$ cat config.mk
export PLATFORM = asap7
export DESIGN_NAME = bus_trace_sequencer
export DESIGN_NICKNAME = d
export VERILOG_FILES = /design/src/rtl/rc2014_trace_pkg.sv /design/src/rtl/trace_fifo.sv /design/src/rtl/bus_trace_sequencer.sv
export SDC_FILE = /design/constraint.sdc
export NUM_CORES = 1
export LEC_CHECK = 0
export BUFFER_PORTS_ARGS = -buffer_cell BUFx2_ASAP7_75t_R
export CAP_MARGIN = 15
export CORE_ASPECT_RATIO = 1.5
export CORE_MARGIN = 1.2
export CORE_UTILIZATION = 40
export CORNER = TC
export DETAILED_ROUTE_END_ITERATION = 16
export GPL_TIMING_DRIVEN = 0
export PLACE_DENSITY = 0.58
export SLEW_MARGIN = 15
export SYNTH_ARGS = -nofsm -noshare
export SYNTH_HDL_FRONTEND = slang
export SYNTH_SLANG_ARGS = --single-unit
$ cat constraint.sdc
# times in ps, capacitances in fF
create_clock -name CLK -period 355 [get_ports CLK]
set_input_delay 71 -clock CLK [delete_from_list [all_inputs] [get_ports CLK]]
set_output_delay 71 -clock CLK [all_outputs]
set_load 0.5 [all_outputs]
$ cat src/rtl/rc2014_trace_pkg.sv
// Shared types and helpers for the RC2014 bus trace sequencer.
// Optional build macro: TRACE_TIMESTAMP_EN adds a 16-bit timestamp to each entry
// and lengthens the printed line from 11 to 17 characters.
package rc2014_trace_pkg;

  localparam int LINE_LEN_BASE = 11;
  localparam int LINE_LEN_TS   = 17;

`ifdef TRACE_TIMESTAMP_EN
  localparam int LINE_LEN = LINE_LEN_TS;
`else
  localparam int LINE_LEN = LINE_LEN_BASE;
`endif

  localparam logic [7:0] ASCII_CR    = 8'h0D;
  localparam logic [7:0] ASCII_LF    = 8'h0A;
  localparam logic [7:0] ASCII_SPACE = 8'h20;
  localparam logic [7:0] ASCII_EQ    = 8'h3D;
  localparam logic [7:0] ASCII_T     = 8'h74;
  localparam logic [7:0] ASCII_R     = 8'h52;
  localparam logic [7:0] ASCII_W     = 8'h57;
  localparam logic [7:0] ASCII_I     = 8'h49;
  localparam logic [7:0] ASCII_O     = 8'h4F;

  typedef struct packed {
    logic        is_io;
    logic        is_wr;
    logic [15:0] addr;
    logic [7:0]  data;
`ifdef TRACE_TIMESTAMP_EN
    logic [15:0] ts;
`endif
  } trace_entry_t;

  // Uppercase hex digit for one nibble.
  function automatic logic [7:0] hex_ascii(input logic [3:0] nibble);
    if (nibble < 4'd10)
      return 8'h30 + {4'h0, nibble};
    else
      return 8'h37 + {4'h0, nibble};
  endfunction

endpackage

$ cat src/rtl/trace_fifo.sv
// Single-clock FIFO of trace entries. Storage has no reset so it maps onto block RAM.
// rd_entry is registered: it shows the head as it stood at the previous edge, so a
// consumer must wait one cycle after level becomes non-zero before taking it.
module trace_fifo
  import rc2014_trace_pkg::*;
#(
  parameter int DEPTH = 16
) (
  input  logic                       CLK,
  input  logic                       reset,
  input  logic                       push,
  input  trace_entry_t               wr_entry,
  input  logic                       pop,
  output trace_entry_t               rd_entry,
  output logic                       full,
  output logic                       empty,
  output logic [$clog2(DEPTH):0]     level
);

  localparam int PW = $clog2(DEPTH);

  trace_entry_t           mem [DEPTH];
  trace_entry_t           rd_entry_reg;
  logic [PW-1:0]          wr_ptr_reg;
  logic [PW-1:0]          rd_ptr_reg;
  logic [PW:0]            level_reg;
  logic                   push_ok;
  logic                   pop_ok;

  assign full     = (level_reg == (PW+1)'(DEPTH));
  assign empty    = (level_reg == '0);
  assign level    = level_reg;
  assign rd_entry = rd_entry_reg;

  // A push into a full FIFO is still taken when the same edge frees a slot.
  assign pop_ok  = pop && !empty;
  assign push_ok = push && (!full || pop_ok);

  // Storage write port and registered read of the current head.
  always_ff @(posedge CLK) begin
    if (push_ok)
      mem[wr_ptr_reg] <= wr_entry;
    rd_entry_reg <= mem[rd_ptr_reg];
  end

  // Pointer and occupancy bookkeeping.
  always_ff @(posedge CLK) begin
    if (reset) begin
      wr_ptr_reg <= '0;
      rd_ptr_reg <= '0;
      level_reg  <= '0;
    end else begin
      if (push_ok)
        wr_ptr_reg <= wr_ptr_reg + 1'b1;
      if (pop_ok)
        rd_ptr_reg <= rd_ptr_reg + 1'b1;
      case ({push_ok, pop_ok})
        2'b10:   level_reg <= level_reg + 1'b1;
        2'b01:   level_reg <= level_reg - 1'b1;
        default: level_reg <= level_reg;
      endcase
    end
  end

endmodule

$ cat src/rtl/bus_trace_sequencer.sv
// Captures Z80 bus cycles inside an address window (and optionally I/O cycles),
// queues them, and streams each one to uart_tx as an ASCII hex line.
// Optional build macro: TRACE_TIMESTAMP_EN appends " tTTTT" from a free-running counter.
module bus_trace_sequencer
  import rc2014_trace_pkg::*;
#(
  parameter int          FIFO_DEPTH = 16,
  parameter logic [15:0] ADDR_LO    = 16'h2000,
  parameter logic [15:0] ADDR_HI    = 16'h7FFF,
  parameter int          CAPTURE_IO = 0
) (
  input  logic                          CLK,
  input  logic                          reset,
  input  logic [15:0]                   bus_a,
  input  logic [7:0]                    bus_d,
  input  logic                          bus_mreq_n,
  input  logic                          bus_iorq_n,
  input  logic                          bus_rd_n,
  input  logic                          bus_wr_n,
  input  logic                          enable,
  output logic                          tx_req,
  output logic [7:0]                    tx_data,
  input  logic                          tx_ready,
  output logic [$clog2(FIFO_DEPTH):0]   fifo_level,
  output logic [7:0]                    drop_count,
  output logic                          busy
);

  localparam int LW = $clog2(FIFO_DEPTH) + 1;
  localparam logic [4:0] LAST_IDX = 5'(LINE_LEN - 1);

  localparam logic [1:0] ST_IDLE = 2'd0;
  localparam logic [1:0] ST_LOAD = 2'd1;
  localparam logic [1:0] ST_SEND = 2'd2;

  // Bus bundle: {a[15:0], d[7:0], mreq_n, iorq_n, rd_n, wr_n}
  logic [27:0]  bus_meta_reg;
  logic [27:0]  bus_sync_reg;
  logic [15:0]  a_sync;
  logic [7:0]   d_sync;
  logic         mreq_n_sync, iorq_n_sync, rd_n_sync, wr_n_sync;

  logic         mem_hit, io_hit, act;
  logic         act_reg;
  logic         push;
  trace_entry_t sample_reg;
  trace_entry_t push_entry;
  trace_entry_t head_entry;
  trace_entry_t line_reg;
  logic         fifo_full, fifo_empty, fifo_pop;
  logic [LW-1:0] level;
  logic [7:0]   drop_count_reg;
  logic [1:0]   state_reg;
  logic [4:0]   idx_reg;
  logic [7:0]   line_char;

`ifdef TRACE_TIMESTAMP_EN
  logic [15:0]  ts_cnt_reg;

  // Free-running cycle stamp, wraps naturally.
  always_ff @(posedge CLK) begin
    if (reset)
      ts_cnt_reg <= '0;
    else
      ts_cnt_reg <= ts_cnt_reg + 16'd1;
  end
`endif

  // Two-flop synchronizer for every bus pin; idles at the inactive (all-ones) level.
  always_ff @(posedge CLK) begin
    if (reset) begin
      bus_meta_reg <= '1;
      bus_sync_reg <= '1;
    end else begin
      bus_meta_reg <= {bus_a, bus_d, bus_mreq_n, bus_iorq_n, bus_rd_n, bus_wr_n};
      bus_sync_reg <= bus_meta_reg;
    end
  end

  assign {a_sync, d_sync, mreq_n_sync, iorq_n_sync, rd_n_sync, wr_n_sync} = bus_sync_reg;

  // A cycle of interest: a strobe plus either an in-window memory access or an I/O access.
  always_comb begin
    mem_hit = !mreq_n_sync && (a_sync >= ADDR_LO) && (a_sync <= ADDR_HI);
    io_hit  = (CAPTURE_IO != 0) && !iorq_n_sync;
    act     = (!rd_n_sync || !wr_n_sync) && (mem_hit || io_hit);
  end

  // Track the last sample of the active cycle; the push uses it after the strobe ends.
  always_ff @(posedge CLK) begin
    if (reset) begin
      act_reg    <= 1'b0;
      sample_reg <= '0;
    end else begin
      act_reg <= act;
      if (act) begin
        sample_reg.is_io <= !mem_hit;
        sample_reg.is_wr <= !wr_n_sync;
        sample_reg.addr  <= a_sync;
        sample_reg.data  <= d_sync;
      end
    end
  end

  assign push = act_reg && !act && enable;

  // Entry written to the FIFO: the held sample plus, if built in, the stamp at the push edge.
  always_comb begin
    push_entry = sample_reg;
`ifdef TRACE_TIMESTAMP_EN
    push_entry.ts = ts_cnt_reg;
`endif
  end

  assign fifo_pop = (state_reg == ST_LOAD) && !fifo_empty;

  trace_fifo #(
    .DEPTH (FIFO_DEPTH)
  ) u_fifo (
    .CLK      (CLK),
    .reset    (reset),
    .push     (push),
    .wr_entry (push_entry),
    .pop      (fifo_pop),
    .rd_entry (head_entry),
    .full     (fifo_full),
    .empty    (fifo_empty),
    .level    (level)
  );

  // Count cycles lost to a full FIFO, saturating so it never wraps back to a small number.
  always_ff @(posedge CLK) begin
    if (reset)
      drop_count_reg <= '0;
    else if (push && fifo_full && !fifo_pop && (drop_count_reg != 8'hFF))
      drop_count_reg <= drop_count_reg + 8'd1;
  end

  // Line sequencer: wait for an entry, latch it, then hand out one character per accept.
  always_ff @(posedge CLK) begin
    if (reset) begin
      state_reg <= ST_IDLE;
      idx_reg   <= '0;
      line_reg  <= '0;
    end else begin
      case (state_reg)
        ST_IDLE: begin
          if (level != '0)
            state_reg <= ST_LOAD;
        end
        ST_LOAD: begin
          line_reg  <= head_entry;
          idx_reg   <= '0;
          state_reg <= ST_SEND;
        end
        ST_SEND: begin
          if (tx_ready) begin
            if (idx_reg == LAST_IDX)
              state_reg <= (level != '0) ? ST_LOAD : ST_IDLE;
            else
              idx_reg <= idx_reg + 5'd1;
          end
        end
        default: state_reg <= ST_IDLE;
      endcase
    end
  end

  // Character at the current line position.
  always_comb begin
    line_char = 8'h00;
    case (idx_reg)
      5'd0:  line_char = line_reg.is_io ? (line_reg.is_wr ? ASCII_O : ASCII_I)
                                        : (line_reg.is_wr ? ASCII_W : ASCII_R);
      5'd1:  line_char = ASCII_SPACE;
      5'd2:  line_char = hex_ascii(line_reg.addr[15:12]);
      5'd3:  line_char = hex_ascii(line_reg.addr[11:8]);
      5'd4:  line_char = hex_ascii(line_reg.addr[7:4]);
      5'd5:  line_char = hex_ascii(line_reg.addr[3:0]);
      5'd6:  line_char = ASCII_EQ;
      5'd7:  line_char = hex_ascii(line_reg.data[7:4]);
      5'd8:  line_char = hex_ascii(line_reg.data[3:0]);
`ifdef TRACE_TIMESTAMP_EN
      5'd9:  line_char = ASCII_SPACE;
      5'd10: line_char = ASCII_T;
      5'd11: line_char = hex_ascii(line_reg.ts[15:12]);
      5'd12: line_char = hex_ascii(line_reg.ts[11:8]);
      5'd13: line_char = hex_ascii(line_reg.ts[7:4]);
      5'd14: line_char = hex_ascii(line_reg.ts[3:0]);
      5'd15: line_char = ASCII_CR;
      5'd16: line_char = ASCII_LF;
`else
      5'd9:  line_char = ASCII_CR;
      5'd10: line_char = ASCII_LF;
`endif
      default: line_char = 8'h00;
    endcase
  end

  assign tx_req     = (state_reg == ST_SEND);
  assign tx_data    = tx_req ? line_char : 8'h00;
  assign busy       = (state_reg != ST_IDLE);
  assign fifo_level = level;
  assign drop_count = drop_count_reg;

endmodule

Word-level counts from Yosys, hierarchy flattened
Memories as Yosys holds them, arrays and structs flattened. A register that Yosys moved wholly into a read port is not among the register bits.
Cells that the tools add are included.
- register bits: 137
- latch bits: 0
- bits in writable memories: 416
- bits in read-only memories: 0
- input port bits: 32
- word-level logic and storage cells: 116
- memories kept: 1
- memory list (memory ; words ; width ; read ports ; clocked after memory_dff ; wr ports ; line ; text):
    u_fifo.mem ; 16 ; 26 ; 1 ; 1 ; 1 ; trace_fifo.sv:22 ; trace_entry_t mem [DEPTH];
- add/subtract/negate cells: 18
- multiply operators: 0
- divide/modulo/power cells: 0
- magnitude comparators: 8
- eq/ne operators: 20
- shift operators: 0
- mux-type cells: 22
- bitwise logic cells: 0
- reductions and logical operators: 30
- operator list (kind ; number):
    6-bit by 4-bit adder with 7-bit output (first input constant) ; 12
    7-bit case mux with 11 select lines ; 1
    7-bit 2-to-1 mux ; 6
    4-bit < comparator (second input constant) ; 6
    5-bit by 3-bit == test with 1-bit output (second input constant) ; 4
    5-bit case mux with 2 select lines ; 2
    16-bit by 14-bit >= comparator with 1-bit output (second input constant) ; 1
    16-bit by 15-bit <= comparator with 1-bit output (second input constant) ; 1
    5-bit by 4-bit == test with 1-bit output (second input constant) ; 3
    5-bit 2-to-1 mux ; 3
    1-bit logical AND ; 11
    5-bit by 1-bit adder with 5-bit output (second input constant) ; 2
    5-bit by 2-bit == test with 1-bit output (second input constant) ; 2
    5-bit logical NOT ; 2
    4-bit by 1-bit adder with 4-bit output (second input constant) ; 2
    8-bit by 1-bit adder with 8-bit output (second input constant) ; 1
    1-bit logical NOT ; 8
    8-bit 2-to-1 mux ; 1
    8-bit != test (second input constant) ; 1
    2-bit 2-to-1 mux ; 3
    3-bit 2-to-1 mux ; 2
    2-bit case mux with 3 select lines ; 1
    3-bit AND reduction ; 2
    2-bit nonzero test ; 3
    other kinds (11) ; 18

Depth between registers and ports, before layout
Gate-level depths: netlist of run 1.
- word-level depth: 10
- gate-level depth with buffers: 12
- depth with buffers taken out: 10

Cells and area by module
A second synthesis of run 1 with hierarchy kept.
- cells, all modules: 2934
- area, all modules: 377.243 sq um
- by module, submodules not included (module ; times used ; cells each ; area an instance (sq um) ; seq. area each (sq um)):
    trace_fifo ; 1 ; 2389 ; 303.293 ; 132.678
    bus_trace_sequencer ; 1 ; 545 ; 73.950 ; 35.575

Least setup slack after synthesis of run 1
OpenSTA, ideal clock, no wires.
- path type: register -> register
- start: register u_fifo.level_reg[4], in the netlist u_fifo.level[4]
- end: register u_fifo.level_reg[3], in the netlist u_fifo.level[3]
- setup time: 20.5 ps
- arrival time: 353.8 ps
- required time: 334.5 ps
- slack: -19.3 ps
- cell stages (with the launch flop): 12
- period minus slack after synthesis: 374.3 ps
- path through: DFFHQNx1 > AND5x1 > NOR3x1 > OA21x2 > BUFx2 > FAx1 > INVx1 > FAx1 > INVx1 > AND5x1 > OR4x1 > NAND2x1
- longest elaborated chain between the ends: 8
- elaborated cells on any way between the ends: 12
- RTL lines (what ; line ; text):
    from (decl) ; trace_fifo.sv:26 ; logic [PW:0] level_reg;
    from (signal assigned) ; trace_fifo.sv:58 ; 2'b10: level_reg <= level_reg + 1'b1;
    from (signal assigned) ; trace_fifo.sv:59 ; 2'b01: level_reg <= level_reg - 1'b1;
    from (signal assigned) ; trace_fifo.sv:60 ; default: level_reg <= level_reg;
    5-bit logical NOT ; trace_fifo.sv:31 ; assign empty = (level_reg == '0);
    1-bit logical NOT ; trace_fifo.sv:36, bus_trace_sequencer.sv:115 ;
    1-bit logical AND ; bus_trace_sequencer.sv:115 ; assign fifo_pop = (state_reg == ST_LOAD) && !fifo_empty;
    1-bit logical AND ; trace_fifo.sv:36 ; assign pop_ok = pop && !empty;
    1-bit logical OR ; trace_fifo.sv:37 ; assign push_ok = push && (!full || pop_ok);
    1-bit logical AND ; trace_fifo.sv:37 ;
    2-bit by 1-bit == test with 1-bit output / 2-bit == test (equally long branches) ; trace_fifo.sv:57 ; case ({push_ok, pop_ok})
    5-bit case mux with 2 select lines / 2-bit nonzero test (equally long branches) ; - ;
Several ways; a longest one is shown, not always the timed one.
A chain may end at the register's enable or synchronous reset.

Worst setup path in the final report of run 1
- start: register idx_reg[0]
- end: output tx_data[0]
- longest elaborated chain between the ends: 3
- elaborated cells on any way between the ends: 13
- RTL lines (what ; line ; text):
    from (decl) ; bus_trace_sequencer.sv:54 ; logic [4:0] idx_reg;
    from (signal assigned) ; bus_trace_sequencer.sv:161 ; idx_reg <= idx_reg + 5'd1;
    5-bit by 4-bit == test with 1-bit output (tied with other cells) ; bus_trace_sequencer.sv:172 ; case (idx_reg)
    7-bit case mux with 11 select lines * ; bus_trace_sequencer.sv:172 ;
    8-bit 2-to-1 mux * ; bus_trace_sequencer.sv:201 ; assign tx_data = tx_req ? line_char : 8'h00;
    to (decl) ; bus_trace_sequencer.sv:22 ; output logic [7:0] tx_data,
Every way passes the cells marked *; elsewhere a longest branch is shown, timed or not.

==> results of run 1 <==
-- repair_timing --
| action | CTS | global route |
|---|---|---|
| setup buffers | 23 | 13 |
| gates resized for setup | 49 | 56 |
| gates cloned | 1 | 6 |
| endpoints found under the setup margin | 327 | 150 |
| endpoints found under the hold margin | 28 | 0 |
| pin swaps | 23 | 23 |
| hold buffers | 55 | 0 |
-- synthesized netlist by cell type, types with 6 or more instances --
library cell,number,area [sq um]
BUFx12f,6,1.575
AOI21x1,431,50.27
BUFx3,39,3.412
NOR2x1,12,1.050
OA21x2,243,24.80
AND2x2,250,21.87
NAND2x1,267,23.36
OR3x1,62,5.424
XNOR2x2,9,1.443
INVx1,254,11.11
OR2x2,56,4.899
OR4x1,26,2.654
DFFHQNx1,577,168.3
AND3x1,30,2.624
OAI21x1,40,4.666
BUFx2,214,15.60
AO21x1,110,9.623
NOR2x2,11,1.604
OA211x2,238,27.76
BUFx6f,13,1.895
AND5x1,8,0.9331
AND4x1,17,1.735
-- power breakdown --
part	switching, mW	internal (mW)	total [mW]
Clock	0.697	0.705	1.40
Sequential	0.00823	1.93	1.94
Combinational	0.0351	0.0398	0.0752
-- worst min-delay path by stage --
stage               startpoint         endpoint  slack [ps]  cells after the start
4_1_cts                  reset   push_entry[24]           2                      3
5_1_grt                  reset  u_fifo.level[4]           4                      4
3_3_place_gp   bus_meta_reg[3]  bus_sync_reg[3]          45                      1
3_5_place_dp   bus_meta_reg[3]  bus_sync_reg[3]          46                      1
6_report                 reset     state_reg[1]           6                      3
2_1_floorplan  bus_meta_reg[3]  bus_sync_reg[3]          44                      1
-- worst register-to-register path: stages, from the launching register on --
cell and delay (ps):
DFFHQNx1 63, AND4x2 31, OA211x2 51, OR5x1 70
BUFx3 31, BUFx6f 24, BUFx12f 23, OA21x2 28
AOI21x1 13
-- per-layer routing --
layer | track usage [%] | wire, um
M7 | 0.1118 | 12
M2 | 23.31 | 3886
M6 | 0 | 0
M5 | 3.447 | 536
M3 | 29.18 | 6672
M4 | 1.959 | 903
-- final cells by class --
class | count | area (sq um) | area share (%)
Clock inverter | 9 | 1.341 | 0.3112
Tie cell | 1 | 0.04374 | 0.01015
Multi-Input combinational cell | 1847 | 192.0 | 44.55
Inverter | 256 | 11.33 | 2.629
Timing Repair Buffer | 149 | 12.28 | 2.848
Clock buffer | 42 | 11.59 | 2.689
Buffer | 270 | 23.85 | 5.535
Sequential cell | 577 | 168.3 | 39.04
Tap cell | 353 | 10.29 | 2.388
-- stage by stage --
step	hold slack, ps	area, sq um	util [%]
after CTS	2.337	427.4	44.04
final	6.010	431.0	44.42
after floorplan	43.79	392.7	-
after global placement	44.86	406.8	41.93
after global routing	3.665	431.0	44.42
after detailed placement	45.86	406.8	41.93
-- kinds of logic after synthesis --
kind of cell / after synthesis / share of synthesized area, %
xor gates and xnor gates: 9 / 0.3676
DFF: 577 / 42.85
AOI/OAI and AO/OA: 1083 / 30.63
buffers and inverters: 528 / 8.585
other: 1 / 0.01114
and+or+nand+nor: 752 / 17.45
adders and majority gates: 2 / 0.1040
==> results.ini, run 1 <==
[timing]
maxClockFrequency_mhz = 2276
clock_skew_ps = 16.41
period_share_pct = 123.8
worst_slew_margin_rel_pct = 67.88
rsz0062_at_grt = true
setup_slack_ps = -84.32
fin_tns_setup_ps = -598.4
worst_pin_slew_ps = 102.8
finalHoldViolations = 0
min_period_ps = 439.3
setup_viol = 41
drv_slew = 0

[final_layout]
mostFrequentLayoutCells = 577 x DFFHQNx1, 431 x AOI21x1, 293 x BUFx2, 261 x NAND2x1, 248 x INVx1
stdcell_count = 3504
largest_reg_flops = 416
synthToLayoutAreaGrowth_pct = 9.762
final_common_cell = DFFHQNx1
drive_above_1_share_pct = 41.86
fillers = 4764
n_antenna_cell = 0
nets = 3166

[clock_tree]
clk_latency_ps = 113
clockBufferDepth = 3
cts.sinks = 577
clkTransAtPathRegs_ps = 23
numCtsBuffers = 30
cts_tree = done
htreeDepth = 1
root_buffer = BUFx8

[detailed_routing]
post_drt_via_cell_ratio = 8.113
ant_nets = 0
drt_iter0_drc = 472
dr.pass1.iters = 6
drt-wirelength-per-cell_um = 3.428
routed_wl_mm = 12.01
drc = 0
dr_total_vias = 28430

[floorplanning]
fp.dieArea_sq_um = 1141
start_util_pct = 40.47
io_pins = 55
row_count = 141
chipHeight_um = 40.77
die_w_um = 27.98
coreArea_sq_um = 970.3

[placement]
pre_cts_ws_ps = -52.70
numPortBuffers = 52
dpl.cell_count = 3357
globalplace.congestion = 0.6324
hpwl_mm = 8.977

[power_and_ir_drop]
vdd_drop_max_mv = 3.557
power_mw = 3.421
power.density_nw_per_um2 = 7937
leakage_nw = 490.4

[synthesis]
ys_warn_count = 1
syn_area_per_cell_sq_um = 0.1330
netlist_area_sq_um = 392.7
synthCells = 2952
ys_types = 41
syn-num-nets = 2986
async_flop_share_pct = 0
ys_seq_area_share_pct = 42.85
synth_ff_type = DFFHQNx1
yosys_register_bits = 577

[worst_setup_path]
critical_path_cell_count = 7
slowest_delay_ps = 67
crit_path_max_fanout = 3
crit_path_frequent_cell = BUFx3
crit_buf_inv = 2
endpoint = tx_data[0]
crit_family = simple AND/OR/NAND/NOR gates
r2r_start = u_fifo.level[3]
worst-r2r-setup-slack_ps = -4
startpoint_type = flip-flop
critical_path_required_ps = 284
worstReg2RegEnd = u_fifo.mem[5][4]
slowest_stage = DFFHQNx1
cp_cell_sequence = BUFx3, AND2x4, AND4x1, AO32x1, OR4x1, OA21x2, BUFx3
setup.worst_path.end_class = output port
path_class = reg -> out
worstRegToRegCells = 8
cp.arrival_ps = 368
startpoint = idx_reg[0]

[grt]
grt_use_total_pct = 12.11
grt_pass1_wl_mm = 16.54
overflow = 0
grt_max_degree = 27
grt_pass1_vias = 25270

[status]
status = finished with violations
violations = setup timing

[flow_run]
cap_viol_max_count = 0

[hold_path]
min_path_type = in -> reg

Power figures use the tool's default switching activity.
==> run 2, diff against run 1 <==
Settings changed: CORE_ASPECT_RATIO 1.5 to default, PLACE_DENSITY 0.58 to 0.56.
Clock period 355 ps to 540 ps, I/O delays scaled along.
==> run 2 against run 1 <==
- the flow now finishes without violations
- sequential share of layout area increased by 1.1 points
- utilization is 1.3 points lower
- final cell count fell by 4.4%
- die area down 0.27%
- sequential power shrank 34%
- total power down 32%
- count of clock-buffer cells in the layout is 8 higher
- non-clock buffer count down 95
- clock skew shrank 6.3 ps
- final area is 2.8% lower
- register-to-register slack better by 130 ps
- critical path depth did not move
- largest power group unchanged
==> results.ini, run 2 (same netlist as run 1, synthesis figures left out) <==
[placement]
dpl.cell_count = 3292
numPortBuffers = 52
hpwl_mm = 8.365
globalplace.congestion = 0.6297

[clock_tree]
htreeDepth = 2
root_buffer = BUFx8
numCtsBuffers = 34
cts_resized = 0
clk_latency_ps = 96
cts.sinks = 577
postCtsHoldBufs = 0
clkTransAtPathRegs_ps = 17
cts_tree = done
clockBufferDepth = 3
cts_setup_buffers = 0

[worst_setup_path]
worstReg2RegEnd = u_fifo.level[3]
worst-r2r-setup-slack_ps = 131
cp.arrival_ps = 371
startpoint_type = flip-flop
setup.worst_path.end_class = output port
crit_path_max_fanout = 10
critical_path_required_ps = 432
path_class = reg -> out
cp_cell_sequence = BUFx2, INVx1, OR4x1, OA33x2, NAND2x1, OA21x2, BUFx2
slowest_stage = OR4x1
r2r_start = bus_sync_reg[0]
crit_family = buffers and inverters
worstRegToRegCells = 10
crit_path_frequent_cell = BUFx2
slowest_delay_ps = 57
crit_buf_inv = 3

[grt]
grt_pass1_wl_mm = 15.45
grt_max_degree = 26
overflow = 0
grt_pass1_vias = 23960
grt_use_total_pct = 11.23

[detailed_routing]
drt_iter0_drc = 618
m2_length_mm = 4.485
drt-wirelength-per-cell_um = 3.300
post_drt_via_cell_ratio = 8.307
dr_total_vias = 27840
dr_wl_m3_mm = 5.430
routed_wl_mm = 11.06
ant_nets = 0
m4WireLength_um = 942
dr.pass1.iters = 4
drc = 0

[timing]
finalHoldViolations = 0
worst_slew_margin_rel_pct = 62.38
min_period_ps = 478.9
maxClockFrequency_mhz = 2088
setup_viol = 0
rsz0062_at_grt = false
worst_pin_slew_ps = 120.4
clock_skew_ps = 10.08
drv_slew = 0
fin_tns_setup_ps = 0
period_share_pct = 88.68

[hold_path]
hold_depth = 2
hp-start = bus_a[2]
min_path_type = in -> reg
worstHoldEndpoint = bus_meta_reg[14]

[floorplanning]
start_util_pct = 40.45
chipHeight_um = 33.73
fp.dieArea_sq_um = 1138
io_pins = 55
die_w_um = 33.73
coreArea_sq_um = 970.8
row_count = 115

[final_layout]
final_common_cell = DFFHQNx1
nets = 3074
synthToLayoutAreaGrowth_pct = 6.688
drive_above_1_share_pct = 39.37
mostFrequentLayoutCells = 577 x DFFHQNx1, 431 x AOI21x1, 271 x BUFx2, 267 x NAND2x1, 254 x INVx1
stdcell_count = 3351
multi_input_area_sq_um = 190.6
fillers = 4746
regArea_sq_um = 168.3
n_antenna_cell = 0
fin_util_pct = 43.15
largest_reg_flops = 416

[power_and_ir_drop]
power.density_nw_per_um2 = 5512
vdd_drop_max_mv = 2.666
p_comb_share_pct = 1.8
leakage_nw = 469.7
switching_power_mw = 0.4926
seqPwrFrac_pct = 55.5
power_mw = 2.309
p_clk_share_pct = 42.7
p_int_mw = 1.816
power.share.switching_pct = 21.33

[status]
status = complete, no violations

[flow_run]
cap_viol_max_count = 0

run 2: area by class of cell:
cell class / count / area share, %
Buffer: 272 / 5.367
Clock buffer: 50 / 3.143
Clock inverter: 9 / 0.2158
Inverter: 256 / 2.680
Multi-Input combinational cell: 1846 / 45.51
Sequential cell: 577 / 40.16
Tap cell: 288 / 2.005
Tie cell: 1 / 0.01044
Timing Repair Buffer: 52 / 0.9049
run 2: power by group through the flow:
stage	Clock [mW]	Sequential (mW)	Combinational, mW
2_1_floorplan	0	1.32	0.0309
3_3_place_gp	0	1.32	0.0425
3_5_place_dp	0	1.32	0.0427
4_1_cts	0.988	1.28	0.0428
5_1_grt	1.02	1.28	0.0445
6_report	0.985	1.28	0.0427
run 2: through the flow:
| stage | cell area (sq um) | hold slack (ps) | setup WS, ps |
|---|---|---|---|
| 6_report | 418.9 | 35.75 | 61.13 |
| 5_1_grt | 418.9 | 27.92 | 45.63 |
| 4_1_cts | 418.9 | 28.47 | 55.51 |
| 3_5_place_dp | 404.8 | 45.08 | 73.25 |
| 3_3_place_gp | 404.8 | 44.69 | 78.29 |
| 2_1_floorplan | 392.7 | 43.79 | 139.1 |
run 2: metal layers:
layer	part of all wire, %	GRT usage (%)
M6	0.0090	0
M7	0	0
M3	49	23.31
M4	8.5	2.510
M2	41	26.99
M5	1.8	1.598
run 2: worst max-delay path by stage:
stage	slack [ps]	to	start	cells after the start
floorplan	139	u_fifo.level[3]	enable	10
global placement	78	u_fifo.level[3]	enable	11
detailed placement	73	u_fifo.level[3]	enable	11
CTS	56	tx_data[0]	idx_reg[2]	7
global route	46	tx_data[0]	idx_reg[2]	7
finish	61	tx_data[0]	idx_reg[2]	7
